The PDK used here is IHP SG13G2 with a modified .lib file: the timing, capacitance and power values were changed, while the .lef, .gds and wire RC files are unchanged. All results below are for the modified .lib, and differ from what the original PDK gives.

==> config.mk <==
export PLATFORM = ihp-sg13g2
export DESIGN_NAME = axi4lite_simple_bridge
export DESIGN_NICKNAME = d
export VERILOG_FILES = /design/src/rtl/axi4lite_simple_bridge.sv
export SDC_FILE = /design/constraint.sdc
export NUM_CORES = 1
export LEC_CHECK = 0
export BUFFER_PORTS_ARGS = -buffer_cell sg13g2_buf_2
export CAP_MARGIN = 15
export CELL_PAD_IN_SITES_DETAIL_PLACEMENT = 1
export CELL_PAD_IN_SITES_GLOBAL_PLACEMENT = 2
export CORE_MARGIN = 25
export CORE_UTILIZATION = 30
export CTS_CLUSTER_DIAMETER = 150
export DETAILED_ROUTE_END_ITERATION = 6
export LIB_FILES = /design/modified/sg13g2_stdcell_typ_1p20V_25C.lib
export PLACE_DENSITY = 0.82
export SETUP_SLACK_MARGIN = 0.5
export SYNTH_ARGS = -nofsm -noshare
export SYNTH_HDL_FRONTEND = slang
export SYNTH_SLANG_ARGS = --single-unit
==> constraint.sdc <==
create_clock -name clk -period 1.45 [get_ports clk]
set_input_delay 0.29 -clock clk [delete_from_list [all_inputs] [get_ports clk]]
set_output_delay 0.29 -clock clk [all_outputs]
set_load 0.05 [all_outputs]
==> src/rtl/axi4lite_simple_bridge.sv <==
// AXI4-Lite slave to a simple request/ready bus. The read and write paths are
// independent FSMs, each with an alignment check and a ready timeout.
module axi4lite_simple_bridge #(
    parameter int ADDR_WIDTH     = 32,
    parameter int DATA_WIDTH     = 32,
    parameter int TIMEOUT_CYCLES = 16
) (
    input  logic                    clk,
    input  logic                    rst_n,
    input  logic [ADDR_WIDTH-1:0]   AXI_AWADDR,
    input  logic                    AXI_AWVALID,
    output logic                    AXI_AWREADY,
    input  logic [DATA_WIDTH-1:0]   AXI_WDATA,
    input  logic [DATA_WIDTH/8-1:0] AXI_WSTRB,
    input  logic                    AXI_WVALID,
    output logic                    AXI_WREADY,
    output logic [1:0]              AXI_BRESP,
    output logic                    AXI_BVALID,
    input  logic                    AXI_BREADY,
    input  logic [ADDR_WIDTH-1:0]   AXI_ARADDR,
    input  logic                    AXI_ARVALID,
    output logic                    AXI_ARREADY,
    output logic [DATA_WIDTH-1:0]   AXI_RDATA,
    output logic [1:0]              AXI_RRESP,
    output logic                    AXI_RVALID,
    input  logic                    AXI_RREADY,
    output logic                    write,
    output logic [ADDR_WIDTH-1:0]   write_address,
    output logic [DATA_WIDTH-1:0]   write_data,
    output logic [DATA_WIDTH/8-1:0] write_byteenable,
    input  logic                    write_ready,
    input  logic                    write_address_error,
    input  logic                    write_error,
    output logic                    read,
    output logic [ADDR_WIDTH-1:0]   read_address,
    input  logic                    read_ready,
    input  logic [DATA_WIDTH-1:0]   read_data,
    input  logic                    read_address_error
);
    localparam int STRB_WIDTH = DATA_WIDTH / 8;
    localparam int LSB        = $clog2(STRB_WIDTH);
    localparam logic [7:0] TO_LAST = 8'(TIMEOUT_CYCLES - 1);
    localparam logic [1:0] RESP_OKAY   = 2'b00;
    localparam logic [1:0] RESP_SLVERR = 2'b10;
    localparam logic [1:0] RESP_DECERR = 2'b11;

    typedef enum logic [1:0] {W_COLLECT, W_ISSUE, W_RESP} wstate_t;
    typedef enum logic [1:0] {R_IDLE, R_ISSUE, R_RESP} rstate_t;

    wstate_t                 wst_q;
    logic                    aw_held_q, w_held_q;
    logic [ADDR_WIDTH-1:0]   awaddr_q;
    logic [DATA_WIDTH-1:0]   wdata_q;
    logic [STRB_WIDTH-1:0]   wstrb_q;
    logic [1:0]              bresp_q;
    logic [7:0]              wcnt_q;

    rstate_t                 rst_q;
    logic [ADDR_WIDTH-1:0]   araddr_q;
    logic [DATA_WIDTH-1:0]   rdata_q;
    logic [1:0]              rresp_q;
    logic [7:0]              rcnt_q;

    logic                    aw_take, w_take, ar_take;
    logic [ADDR_WIDTH-1:0]   awaddr_d;
    logic                    aw_mis, ar_mis;

    assign AXI_AWREADY = (wst_q == W_COLLECT) && !aw_held_q;
    assign AXI_WREADY  = (wst_q == W_COLLECT) && !w_held_q;
    assign AXI_BVALID  = (wst_q == W_RESP);
    assign AXI_BRESP   = bresp_q;
    assign write            = (wst_q == W_ISSUE);
    assign write_address    = awaddr_q;
    assign write_data       = wdata_q;
    assign write_byteenable = wstrb_q;

    assign AXI_ARREADY  = (rst_q == R_IDLE);
    assign AXI_RVALID   = (rst_q == R_RESP);
    assign AXI_RDATA    = rdata_q;
    assign AXI_RRESP    = rresp_q;
    assign read         = (rst_q == R_ISSUE);
    assign read_address = araddr_q;

    assign aw_take  = AXI_AWVALID && AXI_AWREADY;
    assign w_take   = AXI_WVALID && AXI_WREADY;
    assign ar_take  = AXI_ARVALID && AXI_ARREADY;
    // The FSM leaves COLLECT on the edge that completes the pair, so the
    // alignment check must see an address captured on that same edge.
    assign awaddr_d = aw_take ? AXI_AWADDR : awaddr_q;
    assign aw_mis   = |awaddr_d[LSB-1:0];
    assign ar_mis   = |AXI_ARADDR[LSB-1:0];

    always_ff @(posedge clk or negedge rst_n) begin
        if (!rst_n) begin
            wst_q     <= W_COLLECT;
            aw_held_q <= 1'b0;
            w_held_q  <= 1'b0;
            awaddr_q  <= '0;
            wdata_q   <= '0;
            wstrb_q   <= '0;
            bresp_q   <= RESP_OKAY;
            wcnt_q    <= '0;
        end else begin
            case (wst_q)
                W_COLLECT: begin
                    if (aw_take) begin
                        awaddr_q  <= AXI_AWADDR;
                        aw_held_q <= 1'b1;
                    end
                    if (w_take) begin
                        wdata_q  <= AXI_WDATA;
                        wstrb_q  <= AXI_WSTRB;
                        w_held_q <= 1'b1;
                    end
                    if ((aw_held_q || aw_take) && (w_held_q || w_take)) begin
                        wcnt_q <= '0;
                        if (aw_mis) begin
                            bresp_q <= RESP_SLVERR;
                            wst_q   <= W_RESP;
                        end else begin
                            wst_q <= W_ISSUE;
                        end
                    end
                end
                W_ISSUE: begin
                    if (write_ready) begin
                        bresp_q <= write_address_error ? RESP_DECERR :
                                   write_error         ? RESP_SLVERR : RESP_OKAY;
                        wst_q   <= W_RESP;
                    end else if (wcnt_q == TO_LAST) begin
                        bresp_q <= RESP_SLVERR;
                        wst_q   <= W_RESP;
                    end else begin
                        wcnt_q <= wcnt_q + 8'd1;
                    end
                end
                W_RESP: begin
                    if (AXI_BREADY) begin
                        aw_held_q <= 1'b0;
                        w_held_q  <= 1'b0;
                        wst_q     <= W_COLLECT;
                    end
                end
                default: wst_q <= W_COLLECT;
            endcase
        end
    end

    always_ff @(posedge clk or negedge rst_n) begin
        if (!rst_n) begin
            rst_q    <= R_IDLE;
            araddr_q <= '0;
            rdata_q  <= '0;
            rresp_q  <= RESP_OKAY;
            rcnt_q   <= '0;
        end else begin
            case (rst_q)
                R_IDLE: begin
                    if (ar_take) begin
                        araddr_q <= AXI_ARADDR;
                        rcnt_q   <= '0;
                        if (ar_mis) begin
                            rdata_q <= '0;
                            rresp_q <= RESP_SLVERR;
                            rst_q   <= R_RESP;
                        end else begin
                            rst_q <= R_ISSUE;
                        end
                    end
                end
                R_ISSUE: begin
                    if (read_ready) begin
                        rdata_q <= read_data;
                        rresp_q <= read_address_error ? RESP_DECERR : RESP_OKAY;
                        rst_q   <= R_RESP;
                    end else if (rcnt_q == TO_LAST) begin
                        rdata_q <= '0;
                        rresp_q <= RESP_SLVERR;
                        rst_q   <= R_RESP;
                    end else begin
                        rcnt_q <= rcnt_q + 8'd1;
                    end
                end
                R_RESP: begin
                    if (AXI_RREADY) rst_q <= R_IDLE;
                end
                default: rst_q <= R_IDLE;
            endcase
        end
    end

endmodule

==> ihp-sg13g2_excerpts/config.mk <==
# Some lines of ihp-sg13g2/config.mk
# A value set with ?= is a default, which the design's own settings replace.
export DONT_USE_CELLS += \
sg13g2_lgcp_1 \
sg13g2_sighold \
sg13g2_slgcp_1 \
sg13g2_dfrbp_2
export IO_PLACER_V ?= Metal2
export IO_PLACER_H ?= Metal3
export CORE_MARGIN ?= 17.5
export PLACE_DENSITY ?= 0.65
export MIN_ROUTING_LAYER    ?= Metal2
export MAX_ROUTING_LAYER    ?= Metal5
==> ihp-sg13g2_excerpts/tech.lef <==
# Some lines of ihp-sg13g2/lef/sg13g2_tech.lef
LAYER Metal2
  TYPE ROUTING ;
  DIRECTION VERTICAL ;
  PITCH 0.48 ;
  WIDTH 0.20 ;
END Metal2
LAYER Metal3
  TYPE ROUTING ;
  DIRECTION HORIZONTAL ;
  PITCH 0.42 ;
  WIDTH 0.20 ;
END Metal3
LAYER Metal4
  TYPE ROUTING ;
  DIRECTION VERTICAL ;
  PITCH 0.48 ;
  WIDTH 0.20 ;
END Metal4
LAYER Metal5
  TYPE ROUTING ;
  DIRECTION HORIZONTAL ;
  PITCH 0.42 ;
  WIDTH 0.20 ;
END Metal5
# Some lines of ihp-sg13g2/lef/sg13g2_stdcell.lef
SITE CoreSite
  CLASS CORE ;
  SIZE 0.48 BY 3.78 ;
END CoreSite
==> ihp-sg13g2_excerpts/setRC.tcl <==
# Some lines of ihp-sg13g2/setRC.tcl
# kohm/um and pF/um, for estimates until the routed wires are extracted.
set_layer_rc -layer Metal2 -resistance 2.53519E-03 -capacitance 1.69121E-04
set_layer_rc -layer Metal3 -resistance 1.54329E-03 -capacitance 1.82832E-04
set_layer_rc -layer Metal4 -resistance 6.31424E-04 -capacitance 1.66454E-04
set_layer_rc -layer Metal5 -resistance 6.84051E-04 -capacitance 8.57431E-05
set_wire_rc -signal -resistance 2.07259E-03 -capacitance 1.73072E-04
set_wire_rc -clock -resistance 2.48603E-03 -capacitance 1.44812E-04
==> ihp-sg13g2_excerpts/modified/cells.lib <==
/* modified .lib: these are not the original PDK's values */
/* Excerpt of the modified library that the flow read. It holds, for a selection of cell families,
   the type with the most total area after synthesis. It also covers part of the worst setup path
   after layout. Some of that path's arcs have their delay table, with only the index points near
   the path's slews and loads. Of an arc's conditions, only those that set its delay on the path are
   kept. The other tables are samples, cut to their first index points. Other cells, attributes and
   tables are omitted. */
/* /design/modified/sg13g2_stdcell_typ_1p20V_25C.lib (modified) */
library (sg13g2_stdcell_typ_1p20V_25C) {
  delay_model : table_lookup;
  capacitive_load_unit (1,pf);
  leakage_power_unit : "1pW";
  time_unit : "1ns";
  voltage_unit : "1V";
  nom_voltage : 1.2;
  power_lut_template (POWER_7x7ds1) {
    variable_1 : input_transition_time;
    variable_2 : total_output_net_capacitance;
  }
  lu_table_template (TIMING_DELAY_7x7ds1) {
    variable_1 : input_net_transition;
    variable_2 : total_output_net_capacitance;
  }
  power_lut_template (passive_POWER_7x1ds1) {
    variable_1 : input_transition_time;
  }
  cell (sg13g2_a21o_1) {
    area : 12.7008;
    cell_leakage_power : 186.789;
    pin (X) {
      direction : "output";
      function : "((A1*A2)+B1)";
      timing () {
        related_pin : "A1";
        timing_sense : positive_unate;
        timing_type : combinational;
        when : "!B1";
        cell_fall (TIMING_DELAY_7x7ds1) {
          index_1 ("0.0186, 0.0966, 0.174");
          index_2 ("0.001, 0.0234");
          values ( \
            "0.0993938, 0.168124", \
            "0.131667, 0.201128", \
            "0.153363, 0.224727" \
          );
        }
      }
      internal_power () {
        related_pin : "B1";
        rise_power (POWER_7x7ds1) {
          index_1 ("0.0186, 0.0966");
          index_2 ("0.001, 0.0234");
          values ( \
            "0.00448308, 0.00478157", \
            "0.00422769, 0.00448102" \
          );
        }
      }
    }
    pin (A1) {
      direction : "input";
      capacitance : 0.00277193;
    }
    pin (A2) {
      direction : "input";
      capacitance : 0.00286349;
    }
    pin (B1) {
      direction : "input";
      capacitance : 0.00268426;
    }
  }
  cell (sg13g2_and2_1) {
    area : 9.072;
    cell_leakage_power : 220.176;
    pin (X) {
      direction : "output";
      function : "(A*B)";
      timing () {
        related_pin : "A";
        timing_sense : positive_unate;
        timing_type : combinational;
        cell_rise (TIMING_DELAY_7x7ds1) {
          index_1 ("0.0186, 0.0966");
          index_2 ("0.001, 0.0234");
          values ( \
            "0.114695, 0.233692", \
            "0.170383, 0.291064" \
          );
        }
      }
    }
    pin (A) {
      direction : "input";
      capacitance : 0.00200862;
    }
    pin (B) {
      direction : "input";
      capacitance : 0.00200353;
    }
  }
  cell (sg13g2_buf_16) {
    area : 45.36;
    cell_leakage_power : 2216.62;
    pin (X) {
      direction : "output";
      function : "A";
    }
    pin (A) {
      direction : "input";
      capacitance : 0.0148334;
    }
  }
  cell (sg13g2_buf_8) {
    area : 23.5872;
    pin (X) {
      direction : "output";
      function : "A";
      timing () {
        related_pin : "A";
        timing_sense : positive_unate;
        timing_type : combinational;
        cell_fall (TIMING_DELAY_7x7ds1) {
          index_1 ("0.0186, 0.0966");
          index_2 ("0.001, 0.1872");
          values ( \
            "0.0781706, 0.159444", \
            "0.124246, 0.207019" \
          );
        }
      }
    }
    pin (A) {
      direction : "input";
      capacitance : 0.00745223;
    }
  }
  cell (sg13g2_dfrbpq_1) {
    area : 48.9888;
    cell_leakage_power : 663.671;
    pin (Q) {
      direction : "output";
      function : "IQ";
      timing () {
        related_pin : "CLK";
        timing_sense : non_unate;
        timing_type : rising_edge;
        cell_fall (TIMING_DELAY_7x7ds1) {
          index_1 ("0.0186, 0.0966");
          index_2 ("0.001, 0.0234, 0.039");
          values ( \
            "0.257656, 0.349227, 0.407031", \
            "0.320463, 0.412245, 0.470277" \
          );
        }
      }
    }
    pin (CLK) {
      direction : "input";
      capacitance : 0.00246502;
      internal_power () {
        rise_power (passive_POWER_7x1ds1) {
          index_1 ("0.0186, 0.0966");
          values ( \
            "0.0117096, 0.0113001" \
          );
        }
      }
    }
    pin (D) {
      direction : "input";
      capacitance : 0.00126346;
    }
    pin (RESET_B) {
      direction : "input";
      capacitance : 0.00452713;
    }
    ff (IQ,IQN) {
      clear : "RESET_B'";
      clocked_on : "CLK";
      next_state : "D";
    }
  }
  cell (sg13g2_inv_1) {
    area : 5.4432;
    cell_leakage_power : 59.223;
    pin (Y) {
      direction : "output";
      function : "!(A)";
      timing () {
        related_pin : "A";
        timing_sense : negative_unate;
        timing_type : combinational;
        cell_rise (TIMING_DELAY_7x7ds1) {
          index_1 ("0.0186, 0.0966, 0.174");
          index_2 ("0.001, 0.0234, 0.039");
          values ( \
            "0.0193308, 0.0798031, 0.120449", \
            "0.0374434, 0.119736, 0.162001", \
            "0.0464917, 0.151368, 0.198563" \
          );
        }
      }
    }
    pin (A) {
      direction : "input";
      capacitance : 0.00220794;
    }
  }
  cell (sg13g2_mux2_1) {
    area : 18.144;
    cell_leakage_power : 187.218;
    pin (X) {
      direction : "output";
      function : "(!S*A0)+(S*A1)";
      timing () {
        related_pin : "A0";
        timing_sense : positive_unate;
        timing_type : combinational;
        cell_rise (TIMING_DELAY_7x7ds1) {
          index_1 ("0.0186, 0.0966");
          index_2 ("0.001, 0.0234");
          values ( \
            "0.101091, 0.191455", \
            "0.146533, 0.237323" \
          );
        }
      }
      internal_power () {
        related_pin : "S";
        rise_power (POWER_7x7ds1) {
          index_1 ("0.0186, 0.0966");
          index_2 ("0.001, 0.0234");
          values ( \
            "0.00753372, 0.00784962", \
            "0.00745791, 0.00775779" \
          );
        }
      }
    }
    pin (A0) {
      direction : "input";
      capacitance : 0.00194638;
    }
    pin (A1) {
      direction : "input";
      capacitance : 0.00201923;
    }
    pin (S) {
      direction : "input";
      capacitance : 0.00353522;
    }
  }
  cell (sg13g2_nand3_1) {
    area : 9.072;
    cell_leakage_power : 67.1323;
    pin (Y) {
      direction : "output";
      function : "!(A*B*C)";
      timing () {
        related_pin : "A";
        timing_sense : negative_unate;
        timing_type : combinational;
        cell_rise (TIMING_DELAY_7x7ds1) {
          index_1 ("0.0186, 0.0966");
          index_2 ("0.001, 0.0234");
          values ( \
            "0.0245939, 0.0858117", \
            "0.0473224, 0.127073" \
          );
        }
      }
    }
    pin (A) {
      direction : "input";
      capacitance : 0.00285097;
    }
    pin (B) {
      direction : "input";
      capacitance : 0.0029794;
    }
    pin (C) {
      direction : "input";
      capacitance : 0.00294938;
    }
  }
  cell (sg13g2_nor2_1) {
    area : 7.2576;
    cell_leakage_power : 76.2896;
    pin (Y) {
      direction : "output";
      function : "!(A+B)";
    }
    pin (A) {
      direction : "input";
      capacitance : 0.00234132;
    }
    pin (B) {
      direction : "input";
      capacitance : 0.00224768;
    }
  }
  cell (sg13g2_nor2_2) {
    area : 10.8864;
    pin (Y) {
      direction : "output";
      function : "!(A+B)";
      timing () {
        related_pin : "A";
        timing_sense : negative_unate;
        timing_type : combinational;
        cell_rise (TIMING_DELAY_7x7ds1) {
          index_1 ("0.0186, 0.0966");
          index_2 ("0.001, 0.0234");
          values ( \
            "0.0488493, 0.131692", \
            "0.0777828, 0.169754" \
          );
        }
      }
    }
    pin (A) {
      direction : "input";
      capacitance : 0.00446856;
    }
    pin (B) {
      direction : "input";
      capacitance : 0.00431533;
    }
  }
  cell (sg13g2_o21ai_1) {
    area : 9.072;
    cell_leakage_power : 136.771;
    pin (Y) {
      direction : "output";
      function : "!((A1+A2)*B1)";
      timing () {
        related_pin : "A2";
        timing_sense : negative_unate;
        timing_type : combinational;
        cell_fall (TIMING_DELAY_7x7ds1) {
          index_1 ("0.0966, 0.174");
          index_2 ("0.001, 0.0234, 0.039");
          values ( \
            "0.0606886, 0.163679, 0.226744", \
            "0.0730132, 0.191722, 0.257777" \
          );
        }
      }
    }
    pin (A1) {
      direction : "input";
      capacitance : 0.00252866;
    }
    pin (A2) {
      direction : "input";
      capacitance : 0.00250545;
    }
    pin (B1) {
      direction : "input";
      capacitance : 0.00240722;
    }
  }
  cell (sg13g2_or3_1) {
    area : 12.7008;
    cell_leakage_power : 187.761;
    pin (X) {
      direction : "output";
      function : "(A+B+C)";
    }
    pin (A) {
      direction : "input";
      capacitance : 0.00225698;
    }
    pin (B) {
      direction : "input";
      capacitance : 0.00219904;
    }
    pin (C) {
      direction : "input";
      capacitance : 0.00209068;
    }
  }
  cell (sg13g2_or4_1) {
    area : 14.5152;
    pin (X) {
      direction : "output";
      function : "(A+B+C+D)";
      timing () {
        related_pin : "B";
        timing_sense : positive_unate;
        timing_type : combinational;
        cell_fall (TIMING_DELAY_7x7ds1) {
          index_1 ("0.0186, 0.0966");
          index_2 ("0.001, 0.0234, 0.039");
          values ( \
            "0.213963, 0.316544, 0.365204", \
            "0.245264, 0.34803, 0.396904" \
          );
        }
      }
    }
    pin (A) {
      direction : "input";
      capacitance : 0.00225143;
    }
    pin (B) {
      direction : "input";
      capacitance : 0.00217252;
    }
    pin (C) {
      direction : "input";
      capacitance : 0.00214402;
    }
    pin (D) {
      direction : "input";
      capacitance : 0.00207259;
    }
  }
}
(results with the modified .lib)
* Word level (Yosys, flattened, before mapping)
Index checks and enable logic that the tools add are counted.
** Operators by class
- Add/sub/neg operators :: 2
- Eq/ne operators :: 20
- Muxes and demuxes :: 42
- Reductions and logical operators :: 28
** Operators by type and width (count)
- two-way mux 32 bit :: 4
- case mux 32 bit (2 select lines) :: 1
- two-way mux 8 bit :: 6
- two-way mux 2 bit :: 20
- case mux 8 bit (2 select lines) :: 2
- adder 8 x 1 -> 8 bit (second input constant) :: 2
- == test 8 x 4 -> 1 bit (second input constant) :: 2
- AND reduction 4 bit :: 4
- inequality test 2 bit (second input constant) :: 7
- case mux 2 bit (3 select lines) :: 2
- AND reduction 3 bit :: 4
- inequality test 2 x 1 -> 1 bit (second input constant) :: 5
- case mux 2 bit (2 select lines) :: 2
- logical AND 1 bit :: 6
- inequality test 3 x 1 -> 1 bit (second input constant) :: 2
- AND reduction 2 bit :: 3
- nonzero test 2 bit :: 3
- == test 2 x 1 -> 1 bit (second input constant) :: 2
- == test 2 bit (second input constant) :: 2
- logical NOT 2 bit :: 2
- case mux 1 bit (2 select lines) :: 2
- OR reduction 2 bit :: 2
- two-way mux 1 bit :: 3
- logical NOT 1 bit :: 2
- logical OR 1 bit :: 2
** Word-level totals
- Register bits :: 158
- Input bits :: 144
- Output and inout bits :: 143
- Logic and storage cells :: 106

* Longest topological paths before layout
- Depth in word-level cells :: 8
- Depth in mapped cells :: 8
- Mapped depth without buffers :: 5

* Worst setup path after synthesis
OpenSTA, ideal clock, no wires.
- Path type :: register to register
- From :: register wst_q[0]
- To :: register wstrb_q[3] (netlist: write_byteenable[3])
- Library setup time :: 0.212 ns
- Arrival time :: 1.654 ns
- Data required time :: 1.238 ns
- Setup slack :: -0.416 ns
- Stages on the path, launching flop included :: 7
- Buffers on the path :: 3
- Period minus slack after synthesis :: 1.866 ns
- Cells stage by stage :: dfrbpq_1 -> buf_2 -> nor3_1 -> nand2_1 -> buf_4 -> buf_4 -> mux2_1
** Between the ends
- Longest elaborated chain between the ends :: 4
** Ends and longest elaborated chain
- start, declared :: line 50 : wstate_t wst_q;
- start signal, assigned :: line 95 : wst_q <= W_COLLECT;
- start signal, assigned :: line 119 : wst_q <= W_RESP;
- start signal, assigned :: line 121 : wst_q <= W_ISSUE;
- logical NOT 2 bit :: line 69 : assign AXI_WREADY = (wst_q == W_COLLECT) && !w_held_q;
- logical AND 1 bit :: line 69
- named net AXI_WREADY :: line 16 : output logic AXI_WREADY,
- logical AND 1 bit :: line 85 : assign w_take = AXI_WVALID && AXI_WREADY;
- AND reduction 2 bit (no source line)
- end signal, assigned :: line 100 : wstrb_q <= '0;
- end signal, assigned :: line 112 : wstrb_q <= AXI_WSTRB;
- end, declared :: line 54 : logic [STRB_WIDTH-1:0] wstrb_q;
The timed path passes the listed nets, and every way through them passes these cells.
A chain may end at the register's enable or synchronous reset.

* Final worst setup path
- From :: register rcnt_q[4]
- To :: register rdata_q[17] (netlist: AXI_RDATA[17])
** Between the ends
- Longest elaborated chain between the ends :: 3
** Ends and longest elaborated chain
- start, declared :: line 62 : logic [7:0] rcnt_q;
- start signal, assigned :: line 181 : rcnt_q <= rcnt_q + 8'd1;
- == test 8 x 4 -> 1 bit :: line 176 : end else if (rcnt_q == TO_LAST) begin
- inequality test 3 x 1 -> 1 bit (no source line)
- AND reduction 4 bit (no source line)
- end signal, assigned :: line 173 : rdata_q <= read_data;
- end, declared :: line 60 : logic [DATA_WIDTH-1:0] rdata_q;
No other way between the ends.

* Use of the excerpt's cells after synthesis
** Instances and area
- dfrbpq_1 :: count 158, total area 7740.2 µm²
- mux2_1 :: count 100, total area 1814.4 µm²
- a21o_1 :: count 34, total area 431.8 µm²
- and2_1 :: count 34, total area 308.4 µm²
- nand3_1 :: count 23, total area 208.7 µm²
- buf_16 :: count 4, total area 181.4 µm²
- o21ai_1 :: count 18, total area 163.3 µm²
- nor2_1 :: count 13, total area 94.3 µm²
- inv_1 :: count 17, total area 92.5 µm²
- or3_1 :: count 7, total area 88.9 µm²
- or4_1 :: count 4, total area 58.1 µm²
- buf_8 :: count 2, total area 47.2 µm²
- nor2_2 :: count 1, total area 10.9 µm²
- other types (17) :: count 109, total area 1026.8 µm²
- all cells :: count 524, total area 12267.0 µm²

* Slew, load and delay along the final worst setup path
Loads are pin plus wire capacitance. Wire resistance can move a delay away from a plain table lookup.
** Start of the path
- Path type :: register to register
- Clock arrival at the launching flip-flop :: 0.4488 ns
** Arcs
- dfrbpq_1 :: timing arc CLK -> Q, edge in and out rise -> fall, wire delay to the input 0.0000 ns, input transition 0.0348 ns, fanout 2, load 0.0075 pF, arc delay 0.2972 ns
- or4_1 :: timing arc B -> X, edge in and out fall -> fall, wire delay to the input 0.0000 ns, input transition 0.0534 ns, fanout 2, load 0.0130 pF, arc delay 0.2827 ns
- nor2_2 :: timing arc A -> Y, edge in and out fall -> rise, wire delay to the input 0.0002 ns, input transition 0.0866 ns, fanout 2, load 0.0148 pF, arc delay 0.1297 ns
- o21ai_1 :: timing arc A2 -> Y, edge in and out rise -> fall, wire delay to the input 0.0002 ns, input transition 0.1259 ns, fanout 4, load 0.0258 pF, arc delay 0.1840 ns
- buf_2 :: timing arc A -> X, edge in and out fall -> fall, wire delay to the input 0.0007 ns, input transition 0.1584 ns, fanout 4, load 0.0273 pF, arc delay 0.1897 ns
- buf_8 :: timing arc A -> X, edge in and out fall -> fall, wire delay to the input 0.0007 ns, input transition 0.0706 ns, fanout 4, load 0.0192 pF, arc delay 0.1169 ns
- a21o_1 :: timing arc A1 -> X, edge in and out fall -> fall, wire delay to the input 0.0003 ns, input transition 0.0301 ns, fanout 1, load 0.0062 pF, arc delay 0.1201 ns
** End of the path
- Arrival time :: 1.7714 ns
- Data required time :: 1.6988 ns
- Setup slack :: -0.0727 ns

(results with the modified .lib)
==> reports/metrics.cfg <==
[logic_synthesis]
synthCells=524
ys_seq_area_share_pct=63.10
ys.flop_type=dfrbpq_1
syn_nets=668
synth-xor-area-share_pct=0
synthTopCellsByArea=dfrbpq_1 63%, mux2_1 15%, a21o_1 3.5%
yosysTopAreaCell=dfrbpq_1
ys_seq_elements=158
muxShareOfSynthArea_pct=14.79
synth_warnings=1
synth.avg_cell_area_um2=23.41
synth_compound_gate_area_share_pct=6.181
synth_comb_area_leader=multiplexers
yosys.area_share.simple_pct=10.93
synth_area_um2=12270
synth_top_area_share_pct=63.10
yosysUniqueCellTypes=30

[worst_setup_path]
path_delay_family=simple AND/OR/NAND/NOR gates
start_kind=flop
startpoint=rcnt_q[4]$_DFFE_PN0P_
cp.required_ns=1.70
critPathMaxFanout=4
cp_data_arrival_time_ns=1.77
endpoint_kind=flop
crit_type=reg -> reg
cp_cell_sequence=or4_1 > nor2_2 > o21ai_1 > buf_2 > buf_8 > a21o_1
r2r-start=rcnt_q[4]$_DFFE_PN0P_
crit_path_top_delay_cell=dfrbpq_1
max_stage_delay_ns=0.30
path_buf_inv=2

[sta]
period_needed_ns=1.523
period_share_pct=105.0
fin_hold_ws_ns=0.08201
slew_viol_final=0
max_freq_ghz=0.6567
slew_headroom_pct=88.72
hold_viol_final=0
worst_slew_pin_slew_ns=0.2829
rsz0062_at_grt=yes
clock_skew_ns=0.005883
setup_viol=40
finalWorstSetupSlack_ns=-0.07266
drv_fanout=1
fin_tns_setup_ns=-1.258

[detailed_routing]
drt_pass1_iterations=4
ant_nets=0
drt-wirelength-per-cell_um=37.80
wl_metal2_mm=22.15
wl_metal4_um=539
highest_layer=Metal4
dr_total_vias=5992
drc=0
vias_per_cell=5.610
route.metal3.wl_mm=17.69
routed_wl_mm=40.37
drt-initial-drc-count=290

[finish]
final_nets=1210
layout_common_cells=208 x buf_8, 177 x buf_2, 160 x buf_1, 145 x dfrbpq_2, 100 x mux2_1
drive_gt1_share_pct=56.46
stdcell_count=1068
finish.utilization_pct=53.09
num-fill-cells=2411
area_delta_synth_final_pct=74.78
final_common_cell=buf_8
fin_area_um2=21440
antenna_cells=0

[die]
initial_utilization_pct=30.37
die_h_um=252.2
rows=53
taps=0
die_area_um2=63610
core_area_um2=40390
die_w_um=252.2
boundaryPins=287

[clock_network]
cts-root-buf=buf_8
cts_tree=done
clockBufferDepth=3
cts_hold_buf=0
path_clk_slew_ns=0.03
clk_latency_ns=0.45
cts_buffers=49
htreeDepth=5
cts_sinks=158

[worst_hold_path]
hold_class=in -> reg
min-delay-start=AXI_RREADY

[power_and_ir_drop]
peakVddDrop_v=0.01533
p_total_mw=25.11
p_leak_nw=1622
cellPowerDensity_nw_per_um2=1171

[placement]
port_buffers=286
dp_hpwl_mm=27.12
routabilityCongestion=0.5943
postPlaceCellArea_um2=15240
place_inst=880
place_ws_ns=-0.09245

[global_route]
grt_usage_pct=7.969
grt_pass1_vias=6673
grt_max_degree=17
grt_pass1_wl_mm=56.46
antenna_found_initial=0
grt-ovfl-total=0

[run_status]
violations=fanout limit, setup timing
status=complete, but fails checks

[job]
maxCapViolCount=0

layout make-up:
class,instances,area (µm²),area share [%]
clock buffer,53,1537,7.168
multi-input combinational,312,4088,19.07
inverter,17,105.2,0.4908
sequential,158,8003,37.33
timing repair buffer,528,7708,35.95
timing repair:
action / in CTS / in global routing
hold endpoints to repair: 0 / 0
pin swaps: 48 / 23
setup buffers: 76 / 59
resized for setup: 540 / 44
setup endpoints to repair: 301 / 301
cloned: 0 / 0
flip-flops by register name, summed over array words and instances, names as in the netlist:
register,flops
aw_held_q,1
AXI_BRESP,2
read_address,32
AXI_RDATA,32
rst_q,2
w_held_q,1
write_address,32
wcnt_q,8
wst_q,2
rcnt_q,8
AXI_RRESP,2
write_byteenable,4
write_data,32
cells in the mapped netlist (5+ instances only):
| cell | count |
|---|---|
| mux2_1 | 100 |
| buf_4 | 5 |
| nor2_1 | 13 |
| nand2b_1 | 7 |
| a21o_1 | 34 |
| and2_1 | 34 |
| a21oi_1 | 10 |
| o21ai_1 | 18 |
| buf_2 | 17 |
| dfrbpq_1 | 158 |
| inv_1 | 17 |
| nor3_1 | 10 |
| nand2_1 | 25 |
| nor4_1 | 5 |
| or3_1 | 7 |
| nand3_1 | 23 |
| buf_1 | 9 |
tightest hold or removal path, cell delays in order:
cell	delay (ns)
buf_2	0.07
nand2b_1	0.07
nand2_2	0.05
where the power goes:
group | total [mW] | internal [mW] | switching (mW)
sequential | 9.58 | 8.78 | 0.807
clock | 5.39 | 3.98 | 1.41
combinational | 10.1 | 5.80 | 4.33
total | 25.1 | 18.6 | 6.55
cell families (layout without fill, tap and decap cells):
family,after synthesis,after routing
DFF,158,158
and+or+nand+nor,144,144
muxes,100,100
AOI/OAI and AO/OA,68,68
buffers and inverters,54,598
final timing paths:
path	to	slack, ns	cells past startpoint
worst max-delay path	AXI_RDATA[17]$_DFFE_PN0P_	-0.07	6
worst min-delay path	rst_q[1]$_DFFE_PN0P_	0.08	3
worst max register to register	AXI_RDATA[17]$_DFFE_PN0P_	-0.07	6
worst min register to register	aw_held_q$_DFFE_PN0P_	0.47	2
max in group asynchronous	write_data[7]$_DFFE_PN0P_	0.60	4
min in group asynchronous	write_address[5]$_DFFE_PN0P_	0.44	3
routing by layer:
| layer | vias to the layer above | track usage, % |
|---|---|---|
| Metal5 | - | 0 |
| Metal4 | 0 | 0.1066 |
| Metal1 | 3039 | - |
| Metal2 | 2910 | 19.75 |
| Metal3 | 43 | 12.73 |
Power figures use the tool's default switching activity.
